===== config.mk =====
export PLATFORM = ihp-sg13g2
export DESIGN_NAME = popcount29_weight_enum
export DESIGN_NICKNAME = d
export VERILOG_FILES = /design/src/rtl/popcount29_weight_enum.sv
export SDC_FILE = /design/constraint.sdc
export NUM_CORES = 1
export LEC_CHECK = 0
export BUFFER_PORTS_ARGS = -buffer_cell sg13g2_buf_4
export CAP_MARGIN = 25
export CORE_ASPECT_RATIO = 0.75
export CORE_UTILIZATION = 50
export CTS_CLUSTER_SIZE = 8
export DETAILED_ROUTE_END_ITERATION = 6
export PLACE_DENSITY = 0.77
export SLEW_MARGIN = 20
export SYNTH_ARGS = -nofsm -noshare
export SYNTH_HDL_FRONTEND = slang
export SYNTH_SLANG_ARGS = --single-unit
export TNS_END_PERCENT = 1

===== constraint.sdc =====
create_clock -name clk -period 3.4 [get_ports clk]
set_input_delay 0.51 -clock clk [delete_from_list [all_inputs] [get_ports clk]]
set_output_delay 0.51 -clock clk [all_outputs]
set_load 0.1 [all_outputs]

===== src/rtl/popcount29_weight_enum.sv =====
// popcount29_weight_enum
// Streams every N-bit vector with exactly k ones, in ascending numeric order,
// for a requested weight k. One vector per cycle using a single-cycle Gosper
// successor; a valid/ready handshake on the output and a request handshake
// on the input. Weights above N are rejected with a one-cycle err pulse.

module popcount29_weight_enum #(
  parameter int N  = 29,
  parameter int W  = 5,
  parameter int IW = 27
) (
  input  logic          clk,
  input  logic          rst,
  input  logic          req_valid,
  output logic          req_ready,
  input  logic [W-1:0]  req_weight,
  input  logic          abort,
  output logic          out_valid,
  input  logic          out_ready,
  output logic [N-1:0]  out_vec,
  output logic          out_last,
  output logic [IW-1:0] out_index,
  output logic          err
);

  typedef enum logic {
    IDLE,
    RUN
  } state_t;

  localparam int           CW  = $clog2(N);
  localparam logic [W-1:0] N_W = W'(N);

  state_t        state;
  logic [N-1:0]  vec_q;
  logic [N-1:0]  top_q;
  logic [IW-1:0] index_q;
  logic          last_q;
  logic          err_q;

  logic [N:0]    req_ones;
  logic [N-1:0]  req_top;
  logic          req_ok;
  logic          req_first_last;

  logic [CW-1:0] ctz;
  logic [N:0]    v_ext;
  logic [N:0]    t;
  logic [N:0]    t_inc;
  logic [N:0]    low_run;
  logic [N:0]    succ;
  logic          succ_last;

  // Decode an incoming request: first vector, final vector and legality of k
  always_comb begin
    req_ones       = ((N+1)'(1) << req_weight) - (N+1)'(1);
    req_top        = req_ones[N-1:0] << (N_W - req_weight);
    req_first_last = (req_ones == {1'b0, req_top});
    req_ok         = (req_weight <= N_W);
  end

  // Priority encoder: position of the lowest set bit of the current vector
  always_comb begin
    ctz = '0;
    for (int i = N - 1; i >= 0; i--) begin
      if (vec_q[i]) begin
        ctz = CW'(i);
      end
    end
  end

  // Gosper successor evaluated one bit wider than the vector
  always_comb begin
    v_ext     = {1'b0, vec_q};
    t         = v_ext | (v_ext - (N+1)'(1));
    t_inc     = t + (N+1)'(1);
    low_run   = ((~t & t_inc) - (N+1)'(1)) >> ({1'b0, ctz} + (CW+1)'(1));
    succ      = t_inc | low_run;
    succ_last = (succ == {1'b0, top_q});
  end

  // Control FSM and all registered outputs
  always_ff @(posedge clk or posedge rst) begin
    if (rst) begin
      state   <= IDLE;
      vec_q   <= '0;
      top_q   <= '0;
      index_q <= '0;
      last_q  <= 1'b0;
      err_q   <= 1'b0;
    end else begin
      err_q <= 1'b0;
      case (state)
        IDLE: begin
          if (req_valid) begin
            if (req_ok) begin
              vec_q   <= req_ones[N-1:0];
              top_q   <= req_top;
              index_q <= '0;
              last_q  <= req_first_last;
              state   <= RUN;
            end else begin
              err_q <= 1'b1;
            end
          end
        end
        RUN: begin
          if (abort) begin
            last_q <= 1'b0;
            state  <= IDLE;
          end else if (out_ready) begin
            if (last_q) begin
              last_q <= 1'b0;
              state  <= IDLE;
            end else begin
              vec_q   <= succ[N-1:0];
              index_q <= index_q + IW'(1);
              last_q  <= succ_last;
            end
          end
        end
        default: state <= IDLE;
      endcase
    end
  end

  assign req_ready = (state == IDLE);
  assign out_valid = (state == RUN);
  assign out_vec   = vec_q;
  assign out_last  = last_q;
  assign out_index = index_q;
  assign err       = err_q;

endmodule


== Word-level counts from Yosys, hierarchy flattened ==
Cells that the tools add are included.

* Output and inout port bits: 60
* Input bits: 10
* Register bits: 88
* Word-level logic and storage cells: 89

* Add/subtract/negate cells: 7
* Reductions and logical operators: 3
* Multiplexer cells: 56
* Bitwise operators: 5
* Order comparisons: 1
* Shift operators: 3
* Equal/unequal tests: 8

{| class="wikitable"
|+ Operator list
! operator !! number
|-
| 2-to-1 mux 29 bit || 5
|-
| 2-to-1 mux 5 bit || 29
|-
| 2-to-1 mux 27 bit || 5
|-
| equality test 30 x 29 -> 1 bit || 2
|-
| case mux 29 bit (2 select lines) || 1
|-
| case mux 27 bit (2 select lines) || 1
|-
| adder 30 x 1 -> 30 bit, second input constant || 1
|-
| AND 30 bit || 1
|-
| NOT 30 bit || 1
|-
| OR 29 x 30 -> 30 bit || 1
|-
| OR 30 bit || 1
|-
| left shift 1 x 5 -> 30 bit, first input constant || 1
|-
| >> shifter 30 x 6 -> 30 bit || 1
|-
| subtractor 29 x 1 -> 30 bit, second input constant || 1
|-
| subtractor 30 x 1 -> 30 bit, second input constant || 1
|-
| subtractor 30 x 2 -> 30 bit, second input constant || 1
|-
| left shift 29 x 5 -> 29 bit || 1
|-
| adder 27 x 1 -> 27 bit, second input constant || 1
|-
| 2-to-1 mux 1 bit || 13
|-
| != test 2 bit, second input constant || 4
|-
| adder 5 x 1 -> 6 bit, second input constant || 1
|-
| AND reduction 3 bit || 2
|-
| less-or-equal comparator 5 bit, second input constant || 1
|-
| AND reduction 5 bit || 1
|-
| other kinds (5) || 6
|}

== Logic depth before layout (Yosys ltp) ==
Gate-level depths: netlist (run 1).

* Depth after elaboration: 37
* Depth in mapped cells: 19
* Gate-level depth less buffers: 13

== Worst setup path before layout (run 1) ==
OpenSTA, ideal clock, no wires.

* Path type: register -> register
* Start point: reg vec_q[7] (netlist: out_vec[7])
* End point: reg last_q (netlist: out_last)
* Clock period less this slack: 2814 ps
* Setup slack: 586 ps
* Data required time: 3271 ps
* Setup time: 129 ps
* Data arrival time: 2685 ps
* Buffers on the path: 4
* Cell stages (with the launch flop): 18
* Cells stage by stage: dfrbpq_1 > buf_16 > nor4_2 > nand3_1 > o21ai_1 > buf_4 > nand4_1 > buf_2 > or4_1 > a221oi_1 > buf_2 > a21o_1 > a221oi_1 > xnor2_1 > nand3_1 > nor4_1 > nand4_1 > o21ai_1

* Longest elaborated chain between the ends: 16
* Elaborated cells between the ends (all ways): 22
* Classes of those cells: add/sub: 4; eq/ne: 1; shift: 1; mux: 12; bitwise: 4

{| class="wikitable"
|+ RTL lines
! element !! line !! text
|-
| from (decl) || 35 || <nowiki>logic [N-1:0] vec_q;</nowiki>
|-
| from (signal assigned) || 97 || <nowiki>vec_q <= req_ones[N-1:0];</nowiki>
|-
| from (signal assigned) || 116 || <nowiki>vec_q <= succ[N-1:0];</nowiki>
|-
| branches (longest 10 deep; another with subtractor 29 x 1 -> 30 bit) || n/a ||
|-
| OR 30 bit * || 78 || <nowiki>succ = t_inc | low_run;</nowiki>
|-
| equality test 30 x 29 -> 1 bit * || 79 || <nowiki>succ_last = (succ == {1'b0, top_q});</nowiki>
|-
| 2-to-1 mux 1 bit * || 112 || <nowiki>if (last_q) begin</nowiki>
|-
| 2-to-1 mux 1 bit * || 111 || <nowiki>end else if (out_ready) begin</nowiki>
|-
| 2-to-1 mux 1 bit * || 108 || <nowiki>if (abort) begin</nowiki>
|-
| case mux 1 bit (2 select lines) * || 93 || <nowiki>case (state)</nowiki>
|-
| to (signal assigned) || 100 || <nowiki>last_q <= req_first_last;</nowiki>
|-
| to (signal assigned) || 118 || <nowiki>last_q <= succ_last;</nowiki>
|-
| to (decl) || 38 || <nowiki>logic last_q;</nowiki>
|}

Mark *: on every way between the ends. The select of a mux whose other input is x is not followed.
A chain may end at the register's enable or synchronous reset.

== Worst setup path in the final report (run 1) ==
* Start point: reg vec_q[14] (netlist: out_vec[14])
* End point: reg last_q (netlist: out_last)

* Longest elaborated chain between the ends: 23
* Elaborated cells between the ends (all ways): 29
* Classes of those cells: add/sub: 4; eq/ne: 1; shift: 1; mux: 19; bitwise: 4

{| class="wikitable"
|+ RTL lines
! element !! line
|-
| branches (longest 17 deep; another with subtractor 29 x 1 -> 30 bit) || n/a
|-
| OR 30 bit * || 78
|-
| equality test 30 x 29 -> 1 bit * || 79
|-
| 2-to-1 mux 1 bit * || 112
|-
| 2-to-1 mux 1 bit * || 111
|-
| 2-to-1 mux 1 bit * || 108
|-
| case mux 1 bit (2 select lines) * || 93
|}

Marks and branches as above.

==> results of run 1 <==
-- metrics by stage --
stage	instances	worst slack [ns]	hold slack (ns)	util, %	instance area [um2]
floorplan	1128	0.5857	0.2710	-	14430
global placement	1198	0.3814	0.2885	54.17	15240
detailed placement	1198	0.3342	0.2955	54.17	15240
CTS	1223	0.3271	0.3044	56.99	16030
global route	1223	0.04713	0.3263	56.99	16030
finish	1223	0.2322	0.2969	56.99	16030
-- layout make-up --
cell class / instances / area, um2 / share of cell area (%)
flip-flops and latches: 88 / 4311 / 26.89
clock inverters: 8 / 43.55 / 0.2716
repair buffers: 184 / 1843 / 11.50
inverters: 43 / 234.1 / 1.460
multi-input cells: 883 / 8851 / 55.21
clock buffers: 17 / 749.3 / 4.674
-- layer usage --
layer,vias up,GRT usage [%],wire length [um]
Metal5,-,1.117,1399
Metal4,86,1.127,3512
Metal3,626,24.11,21480
Metal2,4360,28.14,17350
Metal1,4265,-,-
-- flip-flops by register name, summed over array words and instances, names as in the netlist --
signal / count
err: 1
out_index: 27
out_last: 1
out_valid: 1
out_vec: 29
top_q: 29
-- final timing paths --
| check | slack (ns) | startpoint | to |
|---|---|---|---|
| min reg2reg | 0.30 | out_index[26] | out_index[26] |
| max in group asynchronous | 2.04 | rst | top_q[26] |
| min | 0.30 | out_index[26] | out_index[26] |
| min in group asynchronous | 0.53 | rst | out_index[24] |
| max | 0.23 | out_vec[14] | out_last |
| max reg2reg | 0.23 | out_vec[14] | out_last |
-- worst max-delay path: cells and delay by family, from the launching register on --
kind | cells | cell delay [ns]
DFF | 1 | 0.21
muxes | 1 | 0.25
AOI/OAI and AO/OA | 6 | 1.17
buffers and inverters | 2 | 0.36
and+or+nand+nor | 5 | 1.03
-- power groups by stage --
stage	combinational [mW]	sequential, mW	clock (mW)
2_1_floorplan	1.50	2.26	0
3_3_place_gp	2.58	1.90	0
3_5_place_dp	2.59	1.91	0
4_1_cts	2.61	1.90	1.07
5_1_grt	2.85	1.93	1.11
6_report	2.70	1.91	1.07
-- placed cells by master, fill, tap and decap left out, drive strengths merged --
cell    instances
buf           201
nand2         127
o21ai         119
a21oi         108
nor2          101
dfrbpq         88
inv            51
a221oi         51
nand3          44
a22oi          33
and2           31
nor3           31
nand2b         29
mux2           29
a21o           27
nand4          26
nor4           25
xnor2          19
nor2b          16
or2            16
or4            12
or3            10
and4            9
xor2            8
nand3b          6
and3            6
-- logic make-up after synthesis --
logic type             count (synthesis)
AO/OA/AOI/OAI                        338
XOR/XNOR                              27
buffers and inverters                157
flip-flops                            88
multiplexers                          29
AND/OR/NAND/NOR                      489
==> out/results.tsv, run 1 <==
stage	metric	value	unit
finish	layout.nets	1227	
global_route	grt_pass1_wl	65250	um
power	swShare	43.56	%
floorplanning	die_w	231.2	um
global_route	grt_pass1_vias	9148	
synth	synth_xor_area_share	2.716	%
synth	syn_nets	1138	
synth	synth.cell_area	14430	um2
clock_network	postCtsSetupBuffers	0	
route	drt-pass1-iter-count	5	
finish	areaGrowthSynthToFinish	11.07	%
clock_network	ctsResizeCount	0	
clock_network	tritoncts.num_buffers	17	
route	vias_per_cell	7.635	
route	drtAntennaViolNets	0	
setup_path	cp.required	3.57	ns
hold_path	hold_depth	1	
synth	synth_common_cells	nand2_1, o21ai_1, a21oi_1	
clock_network	cts_sinks	88	
synth	ys_ff_latch	88	
sta	hold_viol	0	
clock_network	clockBufferDepth	2	
synth	synth_seq_area_share	29.87	%
sta	period_needed	3.168	ns
setup_path	ff2ff_path_depth	14	
route	drt-initial-drc-count	1133	
status	violations	max-fanout violations	
floorplanning	core-area	28130	um2
synth	ys_warn_count	1	
synth	syn_inst	1128	
finish	drive_above_1_share	8.585	%
setup_path	cp.arrival	3.33	ns
sta	drv_fanout	1	
setup_path	cp_slowest_stage_delay	0.43	ns
synth	yosys.area_share.simple	30.61	%
floorplanning	rows	38	
power	combinationalPowerShare	47.6	%
power	cellPowerDensity	354.1	nW/um2
clock_network	cts-root-buf	buf_8	
place	dp_hpwl	35560	um
synth	yosysMostFrequentCell	nand2_1	
power	clockPowerShare	18.8	%
floorplanning	die_h	182.1	um
finish	num_antenna_cells	0	
synth	synth_cell_types	36	
sta	clock_skew	0.01704	ns
route	avgRoutedWirePerCell	35.77	um
synth	synth_compound_area_share	24.33	%
sta	slew-limit-headroom	79.16	%
status	status	finished, violations left	
route	num_vias	9337	
setup_path	critPathMaxFanout	8	
finish	fillCellCount	1580	
setup_path	critPathKind	reg2reg	
synth	synth_comb_area_leader	simple AND/OR/NAND/NOR gates	
clock_network	worstSkewPairLatency	0.31	ns
hold_path	hp-class	reg2reg	
floorplanning	initial_core_util	51.31	%
synth	syn_avg_cell_area	12.80	um2
power	switching_power	2.473	mW
synth	synth_top_area_share	29.87	%
setup_path	crit_slowest_cell	nor4_1	
sta	drv_slew	0	
power	finalPower	5.677	mW
synth	netlist_top_cells_area	dfrbpq_1, o21ai_1, a21oi_1	
sta	setup_violations	0	
synth	muxShareOfSynthArea	3.658	%
setup_path	crit_path_start_kind	flip-flop	
floorplanning	die_area	42110	um2
setup_path	cp-end-kind	flip-flop	
sta	setup_tns	0	ns
setup_path	path_cells	buf_1 -> nand2b_1 -> a21oi_1 -> nor4_1 -> a221oi_1 -> buf_1 -> a221oi_1 -> mux2_2 -> a21oi_2 -> a22oi_1 -> nand3_1 -> nor4_1 -> nand4_1 -> o21ai_1	
power	p_int	3.203	mW
sta	grt_setup_unrepaired	false	
place	gp_congestion	0.6481	
place	io_buffers	69	
synth	yosys.area.top_type	dfrbpq_1	
synth	synth_ff_type	dfrbpq_1	
global_route	grt_usage	13.55	%
global_route	grt_overflow_total	0	
global_route	grt_max_degree	17	
clock_network	ctsHtreeMaxLevel	4	
power	peakVddDrop	8.545	mV
clock_network	ctsHoldBuffers	0	
route	drc_errors	0	
sta	max_freq	315.7	MHz
sta	tightest_slew	0.5224	ns
floorplanning	io_pins	70	
route	wirelength	43750	um
global_route	antenna_found_initial	0	
power	seq_power_share	33.7	%
job	cap_violations	0	
floorplanning	n_tap_cell	0	
sta	finalCritPeriodShare	93.17	%
power	p_leak	843.7	nW
clock_network	cts_tree	built	
clock_network	cts.clk_slew.worst_paths	0.03	ns
(Power assumes the default switching activity.)
==> inputs of run 2 (changes only) <==
--- a/config.mk
+++ b/config.mk
@@ -5,13 +5,13 @@
 export SDC_FILE = /design/constraint.sdc
 export NUM_CORES = 1
 export LEC_CHECK = 0
-export BUFFER_PORTS_ARGS = -buffer_cell sg13g2_buf_4
 export CAP_MARGIN = 25
 export CORE_ASPECT_RATIO = 0.75
 export CORE_UTILIZATION = 50
 export CTS_CLUSTER_SIZE = 8
 export DETAILED_ROUTE_END_ITERATION = 6
-export PLACE_DENSITY = 0.77
+export DONT_BUFFER_PORTS = 1
+export PLACE_DENSITY = 0.66
 export SLEW_MARGIN = 20
 export SYNTH_ARGS = -nofsm -noshare
 export SYNTH_HDL_FRONTEND = slang
==> run 2 against run 1 <==
- the flow still finishes with violations (max-fanout violations)
- combinational power shrank 2%
- core utilization shrank 2.4 points
- power shrank 1.0%
- flip-flop and latch count is the same
- setup slack lost 0.11 ns
- critical path depth grew 1
- routed wire length grew 3.3%
- non-clock buffer count shrank 23
- sequential share of layout area grew 1.2 points
- via count shrank 0.97%
==> out/results.tsv, run 2 (same netlist as run 1, synthesis figures left out) <==
stage	metric	value	unit	change
status	status	finished, violations left		unchanged
status	violations	max-fanout violations		unchanged
route	drtAntennaViolNets	0		unchanged
finish	drive_above_1_share	3.167	%	was 8.585%
route	drc_errors	0		unchanged
sta	max_freq	305.1	MHz	was 315.7 MHz
global_route	grt_pass1_wl	66330	um	was 65250 um
sta	finalCritPeriodShare	96.40	%	was 93.17%
finish	num_antenna_cells	0		unchanged
clock_network	ctsHtreeMaxLevel	4		unchanged
setup_path	cpMostUsedCell	a221oi_1		
sta	hold_viol	0		unchanged
place	gp_congestion	0.6452		was 0.6481
hold_path	hp-class	reg2reg		unchanged
power	peakVddDrop	5.964	mV	was 8.545 mV
floorplanning	die_area	42110	um2	unchanged
sta	clock_skew	0.009106	ns	was 0.01704 ns
job	cap_violations	0		unchanged
clock_network	cts_sinks	88		unchanged
place	dp_hpwl	37150	um	was 35560 um
sta	tightest_slew	0.6612	ns	was 0.5224 ns
power	p_leak	869.5	nW	was 843.7 nW
finish	final_cell_mix	buf_1, nand2_1, o21ai_1, a21oi_1, nor2_1		was nand2_1, o21ai_1, buf_1, a21oi_1, nor2_1
clock_network	cts-root-buf	buf_8		unchanged
setup_path	r2r_end	out_last		unchanged
floorplanning	initial_core_util	51.31	%	unchanged
place	io_buffers	0		was 69
finish	stdcell_count	1200		was 1223
global_route	grt_pass1_vias	9016		was 9148
setup_path	crit_slowest_cell	a221oi_1		was nor4_1
setup_path	crit_end	out_last		unchanged
global_route	antenna_found_initial	0		unchanged
setup_path	critPathMaxFanout	8		unchanged
setup_path	r2r-start	out_vec[3]		was out_vec[14]
setup_path	r2r_slack	0.12	ns	was 0.23 ns
setup_path	worstSetupStartpoint	out_vec[3]		was out_vec[14]
route	wirelength	45210	um	was 43750 um
route	num_vias	9246		was 9337
floorplanning	rows	38		unchanged
route	avgRoutedWirePerCell	37.67	um	was 35.77 um
finish	layout.nets	1204		was 1227
clock_network	worstSkewPairLatency	0.31	ns	about the same
floorplanning	die_h	182.1	um	unchanged
power	cellPowerDensity	365.6	nW/um2	was 354.1 nW/um2
clock_network	postCtsSetupBuffers	0		unchanged
setup_path	cp.arrival	3.45	ns	was 3.33 ns
floorplanning	core-area	28130	um2	unchanged
floorplanning	io_pins	70		unchanged
setup_path	worst-path-buf-inv	2		unchanged
setup_path	cp-end-kind	flip-flop		unchanged
route	drt-pass1-iter-count	4		was 5
setup_path	cp_slowest_stage_delay	0.40	ns	was 0.43 ns
clock_network	cts_tree	built		unchanged
setup_path	critPathTopFamily	simple AND/OR/NAND/NOR gates		was compound AO/OA/AOI/OAI gates
finish	areaGrowthSynthToFinish	6.474	%	was 11.07%
clock_network	ctsResizeCount	0		unchanged
setup_path	path_cells	buf_2 -> or2_1 -> nand2b_1 -> a221oi_1 -> nand2b_1 -> buf_1 -> nor2_1 -> a221oi_1 -> nor2_1 -> mux2_1 -> a221oi_1 -> xnor2_1 -> nor4_2 -> nand4_1 -> o21ai_1		was buf_1 -> nand2b_1 -> a21oi_1 -> nor4_1 -> a221oi_1 -> buf_1 -> a221oi_1 -> mux2_2 -> a21oi_2 -> a22oi_1 -> nand3_1 -> nor4_1 -> nand4_1 -> o21ai_1
setup_path	ff2ff_path_depth	15		was 14
sta	setup_tns	0	ns	unchanged
setup_path	crit_path_start_kind	flip-flop		unchanged
setup_path	critPathKind	reg2reg		unchanged
floorplanning	die_w	231.2	um	unchanged
route	vias_per_cell	7.705		was 7.635
sta	period_needed	3.278	ns	was 3.168 ns
global_route	grt_overflow_total	0		unchanged
route	drt-initial-drc-count	973		was 1133
setup_path	crit_cells	15		was 14
clock_network	clockBufferDepth	2		unchanged
sta	grt_setup_unrepaired	false		unchanged
global_route	grt_max_degree	19		was 17
place	dp.cells	1175		was 1198
power	finalPower	5.618	mW	was 5.677 mW
sta	slew-limit-headroom	73.63	%	was 79.16%
floorplanning	n_tap_cell	0		unchanged
finish	final_common_cell	buf_1		was nand2_1
setup_path	cp.required	3.57	ns	about the same
global_route	grt_usage	13.97	%	was 13.55%
finish	fillCellCount	1604		was 1580
clock_network	tritoncts.num_buffers	17		unchanged
sta	setup_violations	0		unchanged
sta	drv_fanout	1		unchanged
finish	final_util	54.63	%	was 56.99%
clock_network	cts.clk_slew.worst_paths	0.03	ns	about the same
sta	drv_slew	0		unchanged
clock_network	ctsHoldBuffers	0		unchanged
run 2: cell count changes in the layout (fill, tap and decap cells not counted):
cell   change
buf_1     +44
buf_2      +2
buf_4     -69
run 2: cell type report:
cell class,count,area [um2],share of cell area (%)
Multi-Input combinational cell,883,8851,57.59
Clock inverter,8,43.55,0.2834
Sequential cell,88,4311,28.05
Clock buffer,17,749.3,4.876
Inverter,43,234.1,1.523
Timing Repair Buffer,161,1179,7.674
run 2: worst min-delay path by stage:
stage                              from          end  slack (ns)  cells past startpoint
final                       out_vec[26]  out_vec[26]        0.29                      2
after global routing      req_weight[4]     top_q[9]        0.30                      2
after CTS                   out_vec[26]  out_vec[26]        0.28                      2
after detailed placement    out_vec[26]  out_vec[26]        0.28                      2
after global placement      out_vec[26]  out_vec[26]        0.27                      2
after floorplan                top_q[1]     top_q[1]        0.27                      2
run 2: per-stage QoR:
step	area, um2	hold WS (ns)	setup WS, ns
after floorplan	14430	0.2710	0.5857
after global placement	14580	0.2743	0.3286
final	15370	0.2850	0.1223
after CTS	15370	0.2844	0.2979
after global routing	15370	0.3006	0.06987
after detailed placement	14580	0.2762	0.3210
run 2: layer usage:
| layer | global-route usage [%] | wire length, um | vias to the layer above | part of all wire [%] |
|---|---|---|---|---|
| Metal3 | 25.49 | 22880 | 604 | 51 |
| Metal1 | - | - | 4229 | - |
| Metal4 | 1.085 | 3656 | 95 | 8.1 |
| Metal5 | 1.028 | 1340 | - | 3.0 |
| Metal2 | 28.43 | 17330 | 4318 | 38 |
run 2: worst reg2reg max path, stage by stage, from the launching register on:
cell,delay (ns)
dfrbpq_1,0.23
buf_2,0.25
or2_1,0.20
nand2b_1,0.14
a221oi_1,0.27
nand2b_1,0.28
buf_1,0.20
nor2_1,0.07
a221oi_1,0.40
nor2_1,0.18
mux2_1,0.16
a221oi_1,0.27
xnor2_1,0.13
nor4_2,0.15
nand4_1,0.12
o21ai_1,0.10
run 2: where the power goes:
part           internal, mW  switching (mW)
Sequential             1.68           0.224
Combinational         0.703            1.94
Clock                 0.712           0.357
==> inputs of run 3 (changes only) <==
--- a/config.mk
+++ b/config.mk
@@ -5,8 +5,8 @@
 export SDC_FILE = /design/constraint.sdc
 export NUM_CORES = 1
 export LEC_CHECK = 0
-export CAP_MARGIN = 25
-export CORE_ASPECT_RATIO = 0.75
+export CAP_MARGIN = 30
+export CORE_MARGIN = 17
 export CORE_UTILIZATION = 50
 export CTS_CLUSTER_SIZE = 8
 export DETAILED_ROUTE_END_ITERATION = 6
==> run 3 against run 2 <==
- the run still ends with max-fanout violations unresolved
- critical endpoint unchanged
- highest routed layer unchanged
- non-clock buffer count shrank 19
- fmax grew 3.0%
- global-route usage shrank 0.62 points
- critical path type unchanged
- core utilization shrank 0.58 points
- final cell count shrank 1.6%
- clock skew grew 0.0024 ns
- setup slack gained 0.097 ns
==> out/results.tsv, run 3 (same netlist as run 1, synthesis figures left out) <==
stage	metric	value	unit	change
status	status	finished, violations left		unchanged
status	violations	max-fanout violations		unchanged
power	p_leak	865.8	nW	was 869.5 nW
place	dp_hpwl	34990	um	was 37150 um
sta	drv_fanout	1		unchanged
setup_path	path_cells	buf_1 -> nor4_2 -> and4_1 -> nand4_1 -> a221oi_1 -> nand3_1 -> a21oi_1 -> a221oi_1 -> xnor2_1 -> a221oi_1 -> nand4_1 -> nor4_2 -> nand4_1 -> o21ai_1		was buf_2 -> or2_1 -> nand2b_1 -> a221oi_1 -> nand2b_1 -> buf_1 -> nor2_1 -> a221oi_1 -> nor2_1 -> mux2_1 -> a221oi_1 -> xnor2_1 -> nor4_2 -> nand4_1 -> o21ai_1
finish	areaGrowthSynthToFinish	5.531	%	was 6.474%
sta	tightest_slew	0.6315	ns	was 0.6612 ns
route	drc_errors	0		unchanged
setup_path	r2r_slack	0.22	ns	was 0.12 ns
clock_network	ctsHoldBuffers	0		unchanged
power	swShare	43.84	%	was 44.82%
place	gp_congestion	0.6379		was 0.6452
power	p_int	3.099	mW	about the same
global_route	grt_max_degree	19		unchanged
setup_path	cp.required	3.57	ns	about the same
floorplanning	die_w	203.9	um	was 231.2 um
sta	finalCritPeriodShare	93.55	%	was 96.40%
route	wirelength	42430	um	was 45210 um
floorplanning	rows	44		was 38
clock_network	cts_tree	built		unchanged
clock_network	clockBufferDepth	2		unchanged
floorplanning	n_tap_cell	0		unchanged
hold_path	hp-class	reg2reg		unchanged
clock_network	ctsResizeCount	0		unchanged
setup_path	cp.arrival	3.35	ns	was 3.45 ns
finish	final_cell_mix	buf_1, nand2_1, o21ai_1, a21oi_1, nor2_1		unchanged
sta	hold_viol	0		unchanged
setup_path	critPathTopFamily	simple AND/OR/NAND/NOR gates		unchanged
global_route	antenna_found_initial	0		unchanged
floorplanning	core-area	28180	um2	was 28130 um2
route	route.metal4.wl	4730	um	was 3656 um
floorplanning	die_area	41580	um2	was 42110 um2
setup_path	cp_slowest_stage_delay	0.36	ns	was 0.40 ns
floorplanning	io_pins	70		unchanged
finish	final_util	54.05	%	was 54.63%
power	seq_power_share	33.9	%	was 34.0%
setup_path	critPathMaxFanout	8		unchanged
clock_network	tritoncts.num_buffers	17		unchanged
sta	grt_setup_unrepaired	false		unchanged
finish	num_antenna_cells	0		unchanged
sta	drv_slew	0		unchanged
setup_path	crit_slowest_cell	and4_1		was a221oi_1
global_route	grt_pass1_wl	62160	um	was 66330 um
finish	fillCellCount	1684		was 1604
clock_network	worstSkewPairLatency	0.31	ns	about the same
sta	clock_skew	0.01149	ns	was 0.009106 ns
global_route	grt_overflow_total	0		unchanged
sta	setup_tns	0	ns	unchanged
sta	setup_violations	0		unchanged
setup_path	worst-path-buf-inv	1		was 2
sta	max_freq	314.4	MHz	was 305.1 MHz
setup_path	cp-end-kind	flip-flop		unchanged
job	cap_violations	0		unchanged
route	drtAntennaViolNets	0		unchanged
floorplanning	initial_core_util	51.22	%	was 51.31%
clock_network	ctsHtreeMaxLevel	4		unchanged
sta	period_needed	3.181	ns	was 3.278 ns
power	clockPowerShare	18.9	%	was 19.0%
sta	setup_ws	0.2192	ns	was 0.1223 ns
route	top_layer	Metal5		unchanged
global_route	grt_usage	13.35	%	was 13.97%
setup_path	critPathKind	reg2reg		unchanged
finish	layout.nets	1185		was 1204
clock_network	cts_sinks	88		unchanged
route	drt-pass1-iter-count	5		was 4
power	switching_power	2.420	mW	was 2.518 mW
power	finalPower	5.520	mW	was 5.618 mW
route	vias_per_cell	7.725		was 7.705
setup_path	crit_path_start_kind	flip-flop		unchanged
power	combinationalPowerShare	47.2	%	was 47.0%
place	io_buffers	0		unchanged
floorplanning	die_h	203.9	um	was 182.1 um
clock_network	cts.clk_slew.worst_paths	0.03	ns	about the same
route	avgRoutedWirePerCell	35.93	um	was 37.67 um
route	num_vias	9123		was 9246
route	drt-initial-drc-count	1007		was 973
finish	drive_above_1_share	3.302	%	was 3.167%
power	cellPowerDensity	362.4	nW/um2	was 365.6 nW/um2
clock_network	cts-root-buf	buf_8		unchanged
clock_network	postCtsSetupBuffers	0		unchanged
global_route	grt_pass1_vias	8507		was 9016
route	metal2Wirelength	17910	um	was 17330 um
route	wl_metal3	19310	um	was 22880 um
sta	slew-limit-headroom	74.82	%	was 73.63%
power	peakVddDrop	9.180	mV	was 5.964 mV
place	dp_slack	0.3769	ns	was 0.3210 ns
finish	final_common_cell	buf_1		unchanged
[run 3: cell count changes in the layout (fill, tap and decap cells not counted)]
cell and delta:
buf_1 -20, buf_2 +1
[run 3: path summary, 6_finish.rpt]
path	cells after the start	startpoint	endpoint
max	14	out_vec[14]	out_last
min	2	top_q[25]	top_q[25]
max reg2reg	14	out_vec[14]	out_last
min reg2reg	2	top_q[25]	top_q[25]
max in group asynchronous	4	rst	top_q[14]
min in group asynchronous	1	rst	top_q[28]
[run 3: cell type report]
type	instances	area (um2)	area share [%]
multi-input combinational	883	8851	58.11
sequential	88	4311	28.30
timing repair buffer	142	1043	6.849
clock buffer	17	749.3	4.920
inverter	43	234.1	1.537
clock inverter	8	43.55	0.2859
[run 3: metal layers]
layer	track usage [%]	vias to the layer above
Metal5	0.2344	-
Metal4	0.8760	49
Metal3	21.78	677
Metal2	31.65	4205
Metal1	-	4192
[run 3: power by group through the flow]
stage          sequential, mW  clock [mW]  combinational, mW
3_3_place_gp             1.87           0               2.54
6_report                 1.87        1.04               2.61
4_1_cts                  1.87        1.06               2.54
3_5_place_dp             1.88           0               2.53
2_1_floorplan            2.26           0               1.50
5_1_grt                  1.89        1.10               2.79
[run 3: metrics by stage]
step,hold WS (ns),instances,area (um2)
final,0.2926,1181,15230
after global routing,0.3082,1181,15230
after CTS,0.2966,1178,15210
after detailed placement,0.2891,1153,14420
after global placement,0.2841,1153,14420
after floorplan,0.2710,1128,14430
[run 3: worst min-delay path, cell delays in order (launching register included)]
cell and delay, ns:
dfrbpq_1 0.18, nand2_1 0.04, o21ai_1 0.04
